--- config.mk ---
export PLATFORM = ihp-sg13g2
export DESIGN_NAME = jcs_gate_exerciser
export DESIGN_NICKNAME = d
export VERILOG_FILES = /design/src/rtl/jcs_gate_exerciser_pkg.sv /design/src/rtl/jcs_gate_exerciser_golden.sv /design/src/rtl/jcs_gate_exerciser.sv
export SDC_FILE = /design/constraint.sdc
export NUM_CORES = 1
export LEC_CHECK = 0
export BUFFER_PORTS_ARGS = -buffer_cell sg13g2_buf_2
export CORE_ASPECT_RATIO = 1.75
export CORE_MARGIN = 20
export CORE_UTILIZATION = 55
export CTS_BUF_LIST = sg13g2_buf_2
export DETAILED_ROUTE_END_ITERATION = 7
export PLACE_DENSITY = 0.79
export RECOVER_POWER = 100
export SYNTH_ARGS = -nofsm -noshare
export SYNTH_HDL_FRONTEND = slang
export SYNTH_HIERARCHICAL = 1
export SYNTH_SLANG_ARGS = --single-unit
export TNS_END_PERCENT = 30
--- constraint.sdc ---
create_clock -name CLK -period 1.9 [get_ports CLK]
set_clock_uncertainty 0.1 [all_clocks]
set_input_delay 0 -clock CLK [delete_from_list [all_inputs] [get_ports CLK]]
set_output_delay 0 -clock CLK [all_outputs]
set_load 0.02 [all_outputs]
--- src/rtl/jcs_gate_exerciser_pkg.sv ---
// Shared definitions for the jcsbasic gate exerciser: demo mode codes,
// sequencer states and helpers that give the size of each mode's vector space.
package jcs_gate_exerciser_pkg;

  // Demo mode codes as presented on the mode selector.
  typedef enum logic [3:0] {
    MODE_BUF    = 4'd0,
    MODE_NOT    = 4'd1,
    MODE_NAND   = 4'd2,
    MODE_AND    = 4'd3,
    MODE_OR     = 4'd4,
    MODE_XOR    = 4'd5,
    MODE_DEC3   = 4'd6,
    MODE_ENABLE = 4'd7,
    MODE_BUS1   = 4'd8
  } mode_t;

  // Highest mode code that has a gate behind it; anything above is rejected.
  localparam logic [3:0] MODE_LAST = 4'd8;

  // Sequencer states.
  typedef enum logic [2:0] {
    ST_IDLE   = 3'd0,
    ST_APPLY  = 3'd1,
    ST_SETTLE = 3'd2,
    ST_CHECK  = 3'd3,
    ST_DWELL  = 3'd4,
    ST_FIN    = 3'd5
  } state_t;

  // True when the mode code selects an existing gate.
  function automatic logic mode_valid(input logic [3:0] mode);
    return (mode <= MODE_LAST);
  endfunction

  // Number of gate input bits exercised in a mode (0 for unknown codes).
  function automatic logic [3:0] mode_width(input logic [3:0] mode);
    logic [3:0] w;
    w = 4'd0;
    case (mode)
      MODE_BUF, MODE_NOT:                      w = 4'd1;
      MODE_NAND, MODE_AND, MODE_OR, MODE_XOR:  w = 4'd2;
      MODE_DEC3:                               w = 4'd3;
      MODE_ENABLE, MODE_BUS1:                  w = 4'd9;
      default:                                 w = 4'd0;
    endcase
    return w;
  endfunction

  // Index of the final vector of a mode, i.e. 2^W-1 (0 for unknown codes).
  function automatic logic [8:0] mode_last_vec(input logic [3:0] mode);
    logic [9:0] span;
    span = 10'd1 << mode_width(mode);
    return 9'(span - 10'd1);
  endfunction

endpackage

--- src/rtl/jcs_gate_exerciser_golden.sv ---
// Golden reference for every jcsbasic demo gate: given the demo mode and the
// stimulus word, produce the LED[7:0] pattern a healthy board shows.
// Purely combinational so the sequencer can compare in the same cycle.
module jcs_golden
  import jcs_gate_exerciser_pkg::*;
(
  input  logic [3:0] mode,
  input  logic [8:0] stim,
  output logic [7:0] exp_resp
);

  // Select the expected LED pattern for the active gate; unknown modes read 0.
  always_comb begin
    exp_resp = 8'h00;
    case (mode)
      MODE_BUF:    exp_resp = {7'b0, stim[0]};
      MODE_NOT:    exp_resp = {7'b0, ~stim[0]};
      MODE_NAND:   exp_resp = {7'b0, ~(stim[1] & stim[0])};
      MODE_AND:    exp_resp = {7'b0, stim[1] & stim[0]};
      MODE_OR:     exp_resp = {7'b0, stim[1] | stim[0]};
      MODE_XOR:    exp_resp = {7'b0, stim[1] ^ stim[0]};
      MODE_DEC3:   exp_resp = 8'b1 << stim[2:0];
      MODE_ENABLE: exp_resp = stim[8] ? stim[7:0] : 8'h00;
      MODE_BUS1:   exp_resp = stim[8] ? {stim[7:1], 1'b1} : stim[7:0];
      default:     exp_resp = 8'h00;
    endcase
  end

endmodule

--- src/rtl/jcs_gate_exerciser.sv ---
// Self-test sequencer for the jcsbasic gate demo. A START click locks the
// selected mode, then every input combination of that gate is driven on STIM,
// allowed to settle, and the muxed LED response is compared with the golden
// model. The run ends at the first mismatch or after the last vector; moving
// the mode selector mid-run abandons the run without a result.
module jcs_gate_exerciser
  import jcs_gate_exerciser_pkg::*;
#(
  parameter int unsigned SETTLE_CYCLES = 2,
  parameter int unsigned DWELL_CYCLES  = 25000000,
  parameter int unsigned CNT_W         = 25
) (
  input  logic       CLK,
  input  logic       RESETN,
  input  logic [3:0] MODE,
  input  logic       START,
  input  logic [7:0] RESP,
  output logic [8:0] STIM,
  output logic       BUSY,
  output logic       DONE,
  output logic       PASS,
  output logic [8:0] ERR_VEC,
  output logic [7:0] ERR_GOT
);

  // Counter reload values: the counter runs down to zero inclusive, so a
  // load of N-1 gives N cycles in the state.
  localparam logic [CNT_W-1:0] SETTLE_LOAD = CNT_W'(SETTLE_CYCLES - 1);
  localparam logic [CNT_W-1:0] DWELL_LOAD  =
    (DWELL_CYCLES == 0) ? '0 : CNT_W'(DWELL_CYCLES - 1);

  state_t           state;
  logic [3:0]       lmode;
  logic [8:0]       vec;
  logic [CNT_W-1:0] cnt;

  logic [7:0]       exp_resp;
  logic [8:0]       last_vec;
  logic             resp_ok;
  logic             vec_is_last;
  logic             cnt_zero;

  // Golden response for the locked mode and the vector currently applied.
  jcs_golden u_golden (
    .mode     (lmode),
    .stim     (vec),
    .exp_resp (exp_resp)
  );

  // Derive compare and end-of-walk conditions for the sequencer.
  always_comb begin
    last_vec    = mode_last_vec(lmode);
    resp_ok     = (RESP == exp_resp);
    vec_is_last = (vec == last_vec);
    cnt_zero    = (cnt == '0);
  end

  // Sequencer: run control, vector walk, settle/dwell timing and result capture.
  always_ff @(posedge CLK or negedge RESETN) begin
    if (!RESETN) begin
      state   <= ST_IDLE;
      lmode   <= 4'd0;
      vec     <= 9'd0;
      cnt     <= '0;
      STIM    <= 9'd0;
      BUSY    <= 1'b0;
      DONE    <= 1'b0;
      PASS    <= 1'b0;
      ERR_VEC <= 9'd0;
      ERR_GOT <= 8'h00;
    end else if (state == ST_IDLE || state == ST_FIN) begin
      if (START) begin
        lmode   <= MODE;
        vec     <= 9'd0;
        cnt     <= '0;
        PASS    <= 1'b0;
        ERR_VEC <= 9'd0;
        ERR_GOT <= 8'h00;
        if (mode_valid(MODE)) begin
          BUSY  <= 1'b1;
          DONE  <= 1'b0;
          state <= ST_APPLY;
        end else begin
          BUSY  <= 1'b0;
          DONE  <= 1'b1;
          state <= ST_FIN;
        end
      end
    end else if (MODE != lmode) begin
      state <= ST_IDLE;
      vec   <= 9'd0;
      cnt   <= '0;
      STIM  <= 9'd0;
      BUSY  <= 1'b0;
      DONE  <= 1'b0;
      PASS  <= 1'b0;
    end else begin
      case (state)
        ST_APPLY: begin
          STIM  <= vec;
          cnt   <= SETTLE_LOAD;
          state <= ST_SETTLE;
        end
        ST_SETTLE: begin
          if (cnt_zero) begin
            state <= ST_CHECK;
          end else begin
            cnt <= cnt - CNT_W'(1);
          end
        end
        ST_CHECK: begin
          if (!resp_ok) begin
            ERR_VEC <= vec;
            ERR_GOT <= RESP;
            PASS    <= 1'b0;
            BUSY    <= 1'b0;
            DONE    <= 1'b1;
            state   <= ST_FIN;
          end else if (vec_is_last) begin
            PASS  <= 1'b1;
            BUSY  <= 1'b0;
            DONE  <= 1'b1;
            state <= ST_FIN;
          end else if (DWELL_CYCLES == 0) begin
            vec   <= vec + 9'd1;
            state <= ST_APPLY;
          end else begin
            cnt   <= DWELL_LOAD;
            state <= ST_DWELL;
          end
        end
        ST_DWELL: begin
          if (cnt_zero) begin
            vec   <= vec + 9'd1;
            state <= ST_APPLY;
          end else begin
            cnt <= cnt - CNT_W'(1);
          end
        end
        default: begin
          state <= ST_IDLE;
          BUSY  <= 1'b0;
        end
      endcase
    end
  end

endmodule
==> run_results.csv, run 1 <==
group,metric,value,unit
grt,grt_start_max_net_pins,17,
yosys,ys_ff_latch,70,
worst_setup_path,cp.arrival,2.09,ns
yosys,synth.largest_area_cell,"dfrbpq_1",
worst_setup_path,worst-setup-path-type,"flop to flop",
route,routed.top_layer,"Metal4",
clock_tree,cts_buffers,17,
yosys,synth_top_area_share,40.9,%
pwr,powerDensity,519,nW/um^2
place,dp.cells,661,
grt,antenna_found_initial,0,
layout,layout-drive-gt1-share,12.3,%
yosys,syn_nets,584,
grt,track_usage,9.36,%
run,maxCapViolations,0,
floorplanning,fp.dieW,133,um
clock_tree,clk_latency,0.33,ns
timing,period_needed,1.98,ns
grt,grt_pass1_wl,28.4,mm
worst_setup_path,end_kind,"flop",
route,route.detailed.drc,0,
worst_setup_path,critPathBufInv,3,
yosys,avgSynthCellArea,14.7,um^2
floorplanning,initial_utilization,56.8,%
layout,regArea,3430,um^2
layout,finalInstanceArea,9650,um^2
clock_tree,cts_sinks,70,
worst_setup_path,max_stage_delay,0.19,ns
timing,finalHoldViolCount,0,
yosys,netlist_instances,569,
yosys,ys_types,37,
floorplanning,taps,0,
place,dpl.hpwl,13.9,mm
layout,multiInputGateArea,4280,um^2
worst_setup_path,path_cells,"nor2b_2 -> nand4_1 -> nand2_2 -> buf_1 -> nand2_1 -> o21ai_1 -> xor2_1 -> nor4_2 -> nand2_2 -> a221oi_1 -> buf_4 -> and2_2 -> buf_2 -> a22oi_1",
layout,final_nets,723,
floorplanning,ios,44,
timing,worst_slack,-0.0844,ns
worst_setup_path,cpMostUsedCell,"nand2_2",
grt,grt_pass1_vias,4425,
layout,antenna-diode-count,0,
place,detailedPlace.worstSlack,-0.143,ns
clock_tree,cts_tree,"done",
worst_setup_path,crit_slowest_cell,"dfrbpq_2",
run_status,violations,"fanout limit, setup timing",
timing,relSlewSlack,87.8,%
yosys,ys_warn_count,4,
timing,worst_slew_pin_slew,0.305,ns
timing,timing.hold.ws,0.139,ns
clock_tree,clk_pin_slew,0.06,ns
grt,gr-total-overflow,0,
pwr,irDropWorstVdd,13.3,mV
yosys,synthesis.area,8390,um^2
floorplanning,die_area,27100,um^2
timing,setup_viol,30,
yosys,yosysMostFrequentCell,"o21ai_1",
yosys,yosys-top-cells-area,"dfrbpq_1, o21ai_1, nand3_1",
route,avgRoutedWirePerCell,25.9,um
route,vias_per_cell,6.78,
worst_setup_path,path_delay_family,"simple AND/OR/NAND/NOR gates",
timing,max_freq,504,MHz
clock_tree,clk_path_buf_depth,2,
clock_tree,root_buffer,"buf_2",
layout,fill_cells,752,
yosys,synth_flop_cell,"dfrbpq_1",
run_status,status,"complete, but fails checks",
yosys,synthTopCellsByCount,"o21ai_1, dfrbpq_1, nand2_1, nand3_1, inv_1",
route,wirelength,18.6,mm
place,port_buffers,43,
layout,syn2layout_area_growth,15.0,%
worst_setup_path,startpoint_type,"flop",
route,wl_metal4,1.61,mm
worst_hold_path,hp-class,"input port to flop",
place,post_dp_cell_area,9020,um^2
floorplanning,die_y,203,um
timing,rsz0062_at_grt,"yes",
route,detail-route-antenna-nets,0,
floorplanning,core,14800,um^2
worst_setup_path,worstPathMaxFanout,8,
layout,final_util,65.3,%
pwr,leakage,374,nW
place,gp_congestion,0.504,
route,drt_pre_antenna_iters,4,
floorplanning,core.rowCount,42,
route,metal2_length,10.5,mm
route,drtIter0Drc,443,
timing,fin_crit_sh,104,%
clock_tree,htree_num_levels,4,
timing,drv_slew,0,
route,wl_metal3,6.45,mm
yosys,ys_seq_area_share,40.9,%
layout,final-instance-count-excl-fill,716,
route,via_count,4852,
worst_setup_path,cp_data_required_time,2.01,ns
timing,drv_fanout,1,
-- cell type report --
type                    count  share of cell area (%)
clock buffers              17                    1.60
clock inverters            10                   0.564
inverters                  37                    2.09
multi-input cells         419                    44.4
flip-flops and latches     70                    35.6
repair buffers            163                    15.8
-- stage by stage --
stage	total power, mW	setup TNS, ns
after floorplan	3.96	0
after global routing	5.28	-8.45
final	5.01	-1.39
after global placement	4.32	-0.264
after CTS	4.96	-0.784
after detailed placement	4.38	-3.16
-- worst reg2reg max path: stages, from the launching register on --
cell and delay (ns):
dfrbpq_2 0.19, nor2b_2 0.13, nand4_1 0.15, nand2_2 0.10
buf_1 0.09, nand2_1 0.06, o21ai_1 0.06, xor2_1 0.11
nor4_2 0.17, nand2_2 0.10, a221oi_1 0.16, buf_4 0.17
and2_2 0.13, buf_2 0.10, a22oi_1 0.07
-- registers in the layout (all words and copies together), names as in the netlist --
register and flops:
PASS 1, ERR_GOT 8, state 3, STIM 9
BUSY 1, ERR_VEC 9, vec 9, DONE 1
lmode 4, cnt 25
-- placed cells by master, fill, tap and decap left out, types with 13 or more instances in the layout --
master / instances
dlygate4sd3_1: 14
buf_2: 47
a21o_1: 24
nand2b_1: 13
dfrbpq_1: 68
a21oi_1: 21
o21ai_1: 80
buf_1: 107
nor3_1: 17
nor2_1: 23
inv_1: 47
nand2_1: 47
and3_1: 15
nand3_1: 47
a22oi_1: 23
-- per-layer routing --
| layer | vias up | track usage (%) |
|---|---|---|
| Metal4 | 0 | 0.724 |
| Metal2 | 2265 | 27.9 |
| Metal1 | 2337 | - |
| Metal5 | - | 0 |
| Metal3 | 250 | 11.0 |
-- worst paths after layout --
path                                  from    endpoint  slack, ns  cells past startpoint
min in group asynchronous           RESETN    lmode[1]       0.37                      3
worst max register to register    lmode[2]      cnt[4]      -0.08                     14
worst min register to register  ERR_VEC[8]  ERR_VEC[8]       0.20                      2
worst min-delay path               RESP[6]  ERR_GOT[6]       0.14                      4
max in group asynchronous           RESETN     STIM[8]       0.94                      4
worst max-delay path              lmode[2]      cnt[4]      -0.08                     14
-- what timing repair did --
| action | CTS | global route |
|---|---|---|
| endpoints found under the setup margin | 43 | 59 |
| hold buffers | 14 | 0 |
| setup buffers | 7 | 8 |
| hold endpoints to repair | 36 | 0 |
| resized for setup | 8 | 18 |
| pin swaps | 22 | 25 |
-- power by group --
group / switching, mW / internal, mW / total (mW)
Clock: 0.357 / 0.190 / 0.547
Sequential: 0.125 / 2.22 / 2.35
Combinational: 1.25 / 0.863 / 2.11
Total: 1.73 / 3.27 / 5.01
-- logic make-up (layout without fill, tap and decap cells) --
logic type                count (synthesis)  after routing  share of synthesized area [%]
muxes                                     8              8                           1.75
xor gates and xnor gates                 17             17                           2.94
and+or+nand+nor                         239            239                           27.0
AOI/OAI and AO/OA                       155            155                           18.7
buffers and inverters                    80            227                           8.80
DFF                                      70             70                           40.9
Note: power is estimated with default switching activity, not from simulation.
==> inputs of run 2 (changes only) <==
--- a/config.mk
+++ b/config.mk
@@ -9,10 +9,11 @@
 export CORE_ASPECT_RATIO = 1.75
 export CORE_MARGIN = 20
 export CORE_UTILIZATION = 55
-export CTS_BUF_LIST = sg13g2_buf_2
+export CTS_BUF_LIST = sg13g2_buf_4 sg13g2_buf_8
 export DETAILED_ROUTE_END_ITERATION = 7
 export PLACE_DENSITY = 0.79
 export RECOVER_POWER = 100
+export SLEW_MARGIN = 20
 export SYNTH_ARGS = -nofsm -noshare
 export SYNTH_HDL_FRONTEND = slang
 export SYNTH_HIERARCHICAL = 1
==> run 2 against run 1 <==
  * Die area is the same
  * The run still ends with fanout limit, setup timing unresolved
  * Largest cell class unchanged
  * Fmax shrank 4.1%
  * Combinational power is essentially flat
  * Non-clock buffer count shrank 5
==> run_results.csv, run 2 (synthesis results as in run 1) <==
group,metric,value,unit
run_status,status,"complete, but fails checks",
run_status,violations,"fanout limit, setup timing",
floorplanning,die_area,27100,um^2
clock_tree,clk_path_buf_depth,2,
floorplanning,core,14800,um^2
worst_setup_path,cp_data_required_time,1.90,ns
pwr,leakage,374,nW
pwr,irDropWorstVdd,8.22,mV
worst_setup_path,startpoint_type,"flop",
route,wl_metal4,1.66,mm
clock_tree,root_buffer,"buf_8",
layout,fill_cells,724,
worst_setup_path,path_delay_family,"simple AND/OR/NAND/NOR gates",
worst_setup_path,end_kind,"flop",
grt,busiest_layer,"Metal2",
worst_setup_path,worstPathMaxFanout,8,
timing,max_freq,483,MHz
layout,final_cell_mix,"buf_1, o21ai_1, dfrbpq_1",
route,avgRoutedWirePerCell,26.3,um
clock_tree,clk_pin_slew,0.03,ns
route,wirelength,18.7,mm
floorplanning,taps,0,
worst_setup_path,critPathBufInv,3,
timing,fin_crit_sh,109,%
worst_setup_path,startpoint,"lmode[2]",
worst_setup_path,cpMostUsedCell,"nand2_2",
timing,worst_slack,-0.168,ns
place,port_buffers,43,
timing,rsz0062_at_grt,"yes",
layout,final_common_cell,"buf_1",
worst_setup_path,cp.arrival,2.07,ns
clock_tree,cts_buffers,17,
floorplanning,ios,44,
floorplanning,core.rowCount,42,
grt,metal4_usage,1.14,%
grt,gr-total-overflow,0,
layout,antenna-diode-count,0,
place,gp_congestion,0.504,
pwr,total_power,5.59,mW
layout,final_util,66.5,%
timing,period_needed,2.07,ns
worst_setup_path,crit_slowest_cell,"dfrbpq_2",
grt,grt_start_max_net_pins,17,
route,drtIter0Drc,459,
place,detailedPlace.worstSlack,-0.143,ns
clock_tree,htree_num_levels,4,
layout,syn2layout_area_growth,17.2,%
layout,largest-register,"cnt",
timing,timing.hold.ws,0.119,ns
grt,antenna_found_initial,0,
worst_setup_path,rr_endpoint,"cnt[4]",
layout,finalInstanceArea,9830,um^2
clock_tree,cts_tree,"done",
timing,drv_slew,0,
worst_setup_path,reg2reg_from,"lmode[2]",
worst_hold_path,hp-class,"input port to async pin",
floorplanning,fp.dieW,133,um
route,detail-route-antenna-nets,0,
worst_setup_path,cp.depth,14,
clock_tree,clk_latency,0.23,ns
grt,grt_pass1_vias,4435,
route,route.detailed.drc,0,
pwr,powerDensity,569,nW/um^2
grt,grt_pass1_wl,28.7,mm
timing,drv_fanout,1,
route,drt_pre_antenna_iters,6,
run,maxCapViolations,0,
layout,final_nets,718,
route,via_count,4850,
worst_setup_path,path_cells,"nor2b_2 -> nand4_1 -> nand2_2 -> buf_1 -> nand2_2 -> o21ai_1 -> xor2_1 -> nor4_2 -> nand2_2 -> a221oi_1 -> buf_4 -> and2_2 -> buf_2 -> a22oi_1",
clock_tree,cts_sinks,70,
place,dpl.hpwl,13.9,mm
route,wl_metal3,6.45,mm
worst_setup_path,worst-setup-path-type,"flop to flop",
worst_setup_path,rr_worst_depth,14,
layout,largest_register_ffs,25,
timing,relSlewSlack,89.0,%
route,vias_per_cell,6.82,
grt,track_usage,9.46,%
place,post_dp_cell_area,9020,um^2
floorplanning,die_y,203,um
grt,use_metal2,27.9,%
worst_setup_path,rrSetupSlack,-0.17,ns
floorplanning,initial_utilization,56.8,%
layout,layout-drive-gt1-share,12.4,%
timing,worst_slew_pin_slew,0.277,ns
route,metal2_length,10.5,mm
timing,finalHoldViolCount,0,
timing,setup_viol,41,
grt,metal3_usage,11.1,%
worst_setup_path,cp-endpoint,"cnt[4]",
worst_setup_path,max_stage_delay,0.18,ns
-- run 2: changes by cell type in the layout (fill, tap and decap cells not counted), moves of 2 or more --
cell,previous run,this run
a21oi_2,2,4
buf_1,107,105
buf_8,8,22
buf_2,47,28
buf_4,4,7
a21oi_1,21,19
-- run 2: layer usage --
metal	share of wire, %	up-vias
Metal1	-	2337
Metal5	0.12	-
Metal2	56	2259
Metal4	8.9	6
Metal3	35	248
-- run 2: layout make-up --
cell class	instances	area [um^2]	area share (%)
multi-input cells	419	4290	43.7
flip-flops and latches	70	3430	34.9
repair buffers	158	1450	14.7
clock buffers	17	401	4.08
inverters	37	201	2.05
clock inverters	10	54.4	0.554
-- run 2: power breakdown --
group	internal (mW)	total, mW	switching (mW)
registers	2.24	2.37	0.124
clock network	0.666	1.10	0.433
logic	0.873	2.12	1.25
total	3.78	5.59	1.81
-- run 2: how the worst min path moves through the flow --
| stage | startpoint | to | slack (ns) | cells past startpoint |
|---|---|---|---|---|
| after floorplan | RESETN | BUSY | -0.003 | 0 |
| after global placement | RESP[1] | ERR_GOT[1] | 0.1 | 3 |
| after detailed placement | RESP[6] | ERR_GOT[6] | 0.10 | 3 |
| after CTS | RESETN | lmode[2] | 0.06 | 2 |
| after global routing | RESETN | lmode[3] | 0.13 | 2 |
| final | RESETN | lmode[1] | 0.12 | 2 |
-- run 2: metrics by stage --
step	TNS, ns	std cells
final	-3.70	711
after global placement	-0.264	661
after global routing	-9.44	711
after detailed placement	-3.16	661
after floorplan	0	569
after CTS	-0.814	707
-- run 2: repair_timing --
action | CTS | global route
pin swaps | 21 | 10
hold buffers | 13 | 0
resized for setup | 7 | 18
endpoints found under the setup margin | 42 | 59
setup buffers | 7 | 6
endpoints found under the hold margin | 13 | 0
-- run 2: worst register-to-register path, stage by stage, from the launching register on --
cell and delay (ns):
dfrbpq_2 0.18, nor2b_2 0.13, nand4_1 0.15, nand2_2 0.09, buf_1 0.10, nand2_2 0.06
o21ai_1 0.10, xor2_1 0.15, nor4_2 0.16, nand2_2 0.09, a221oi_1 0.16, buf_4 0.16
and2_2 0.14, buf_2 0.11, a22oi_1 0.07
==> inputs of run 3 (changes only) <==
--- a/config.mk
+++ b/config.mk
@@ -8,10 +8,9 @@
 export BUFFER_PORTS_ARGS = -buffer_cell sg13g2_buf_2
 export CORE_ASPECT_RATIO = 1.75
 export CORE_MARGIN = 20
-export CORE_UTILIZATION = 55
+export CORE_UTILIZATION = 36
 export CTS_BUF_LIST = sg13g2_buf_4 sg13g2_buf_8
 export DETAILED_ROUTE_END_ITERATION = 7
-export PLACE_DENSITY = 0.79
 export RECOVER_POWER = 100
 export SLEW_MARGIN = 20
 export SYNTH_ARGS = -nofsm -noshare
==> run 3 against run 2 <==
  * The flow still finishes with violations (fanout limit, setup timing)
  * Global-route usage fell by 2.6 points
  * Design area barely moved
  * Clock power barely moved
  * First-iteration DRC count fell by 24%
  * Cell count rose by 0.28%
  * Die area rose by 39%
  * Largest cell class unchanged
  * Largest power group unchanged
==> run_results.csv, run 3 (synthesis results as in run 1) <==
group,metric,value,unit
floorplanning,core.rowCount,52,
floorplanning,core,22600,um^2
floorplanning,initial_utilization,37.1,%
floorplanning,ios,44,
run,maxCapViolations,0,
timing,setup-tns-final,-1.35,ns
layout,final_cell_mix,"buf_1, o21ai_1, dfrbpq_1",
grt,grt_pass1_wl,29.4,mm
pwr,combPwrFrac,38.1,%
layout,largest-register,"cnt",
pwr,p_sw,1.81,mW
floorplanning,fp.dieW,155,um
place,detailedPlace.worstSlack,-0.186,ns
layout,syn2layout_area_growth,17.1,%
pwr,cell_internal_pwr,3.76,mW
pwr,powerDensity,568,nW/um^2
timing,worst_slack,-0.0753,ns
route,vias_per_cell,6.63,
timing,max_freq,506,MHz
run_status,status,"complete, but fails checks",
grt,track_usage,6.90,%
grt,grt_pass1_vias,4470,
timing,period_needed,1.98,ns
route,wirelength,18.8,mm
worst_setup_path,end_kind,"flop",
place,gp_congestion,0.479,
timing,drv_fanout,1,
layout,final_util,43.4,%
worst_setup_path,startpoint_type,"flop",
timing,relSlewSlack,87.5,%
route,drtIter0Drc,349,
worst_setup_path,rr_endpoint,"cnt[8]",
clock_tree,cts_buffers,17,
layout,largest_register_ffs,25,
clock_tree,clk_path_buf_depth,2,
place,dpl.hpwl,14.7,mm
timing,fin_crit_sh,104,%
grt,grt_start_max_net_pins,17,
floorplanning,die_area,37600,um^2
clock_tree,htree_num_levels,4,
worst_setup_path,rr_worst_depth,13,
floorplanning,die_y,242,um
layout,antenna-diode-count,0,
worst_hold_path,worstHoldStart,"ERR_GOT[0]",
clock_tree,root_buffer,"buf_8",
timing,finalHoldViolCount,0,
pwr,irDropWorstVdd,5.82,mV
grt,gr-total-overflow,0,
clock_tree,clk_pin_slew,0.03,ns
worst_setup_path,worstPathMaxFanout,8,
worst_setup_path,cp.arrival,1.99,ns
worst_hold_path,min_to,"ERR_GOT[0]",
worst_setup_path,rrSetupSlack,-0.08,ns
route,avgRoutedWirePerCell,26.4,um
pwr,switching_share,32.5,%
pwr,seqPwrFrac,42.3,%
timing,rsz0062_at_grt,"yes",
run_status,violations,"fanout limit, setup timing",
layout,layout-drive-gt1-share,12.5,%
worst_hold_path,hp-class,"flop to flop",
pwr,clkPwrFrac,19.6,%
clock_tree,clk_latency,0.23,ns
timing,timing.hold.ws,0.182,ns
worst_setup_path,worst-setup-path-type,"flop to flop",
route,detail-route-antenna-nets,0,
timing,drv_slew,0,
layout,final_common_cell,"buf_1",
worst_hold_path,holdPathStages,2,
worst_setup_path,cp_data_required_time,1.92,ns
clock_tree,cts_sinks,70,
timing,worst_slew_pin_slew,0.314,ns
layout,final_nets,720,
timing,setup_viol,26,
route,route.detailed.drc,0,
floorplanning,taps,0,
place,port_buffers,43,
worst_setup_path,reg2reg_from,"vec[0]",
grt,antenna_found_initial,0,
route,via_count,4726,
clock_tree,cts_tree,"done",
pwr,leakage,850,nW
route,drt_pre_antenna_iters,4,
## run 3: changes by cell type in the layout (fill, tap and decap cells not counted), moves of 2 or more
cell	change
nand2_1	+2
a21oi_2	-2
buf_2	+4
nand2_2	-2
nor4_2	+2
nor4_1	-2
nor2_1	-2
nor2_2	+2
a21oi_1	+2
buf_8	-3
## run 3: through the flow
step	total power [mW]	instance area [um^2]	std cells
6_report	5.58	9820	713
5_1_grt	5.88	9820	713
4_1_cts	5.53	9830	709
3_5_place_dp	4.36	9060	665
3_3_place_gp	4.31	9060	665
2_1_floorplan	3.96	8410	569
## run 3: timing repair
item                       in CTS  in global routing
pin swaps                       4                  1
gates resized for setup        14                 10
hold buffers                   14                  0
setup endpoints to repair      43                 61
hold endpoints to repair       17                  0
setup buffers                   3                  5
## run 3: how the worst max path moves through the flow
stage	to	start	depth (start not counted)	slack, ns
floorplan	cnt[0]	lmode[1]	13	0.002
global placement	cnt[8]	lmode[2]	13	-0.09
detailed placement	cnt[8]	lmode[2]	14	-0.19
CTS	cnt[8]	lmode[2]	13	-0.06
global route	cnt[3]	vec[0]	13	-0.19
finish	cnt[8]	vec[0]	13	-0.08
## run 3: layout make-up
cell class / instances / area, um^2
clock buffers: 17 / 401
clock inverters: 10 / 54.4
fillers: 1411 / 12800
inverters: 37 / 201
multi-input cells: 419 / 4300
flip-flops and latches: 70 / 3430
repair buffers: 160 / 1440
## run 3: critical path: stages (launching register included)
cell	delay, ns
dfrbpq_1	0.24
buf_1	0.12
nand3b_1	0.08
buf_4	0.10
nor3_1	0.03
or4_1	0.20
xor2_1	0.12
nor4_2	0.12
nand2_2	0.08
a221oi_1	0.16
buf_2	0.15
buf_4	0.13
nand2_2	0.09
a21o_1	0.13
## run 3: per-layer routing
metal,vias to the layer above,wire [um],part of all wire (%),GRT usage [%]
Metal1,2345,-,-,-
Metal3,193,6650,35,8.38
Metal4,3,1210,6.4,0.486
Metal2,2185,10900,58,20.2
Metal5,-,24,0.13,0
## run 3: power by group through the flow
stage               combinational (mW)  sequential [mW]  clock (mW)
CTS                               2.05             2.35        1.12
finish                            2.12             2.36        1.10
detailed placement                1.99             2.37           0
global placement                  1.94             2.36           0
floorplan                         1.60             2.36           0
global route                      2.33             2.37        1.17
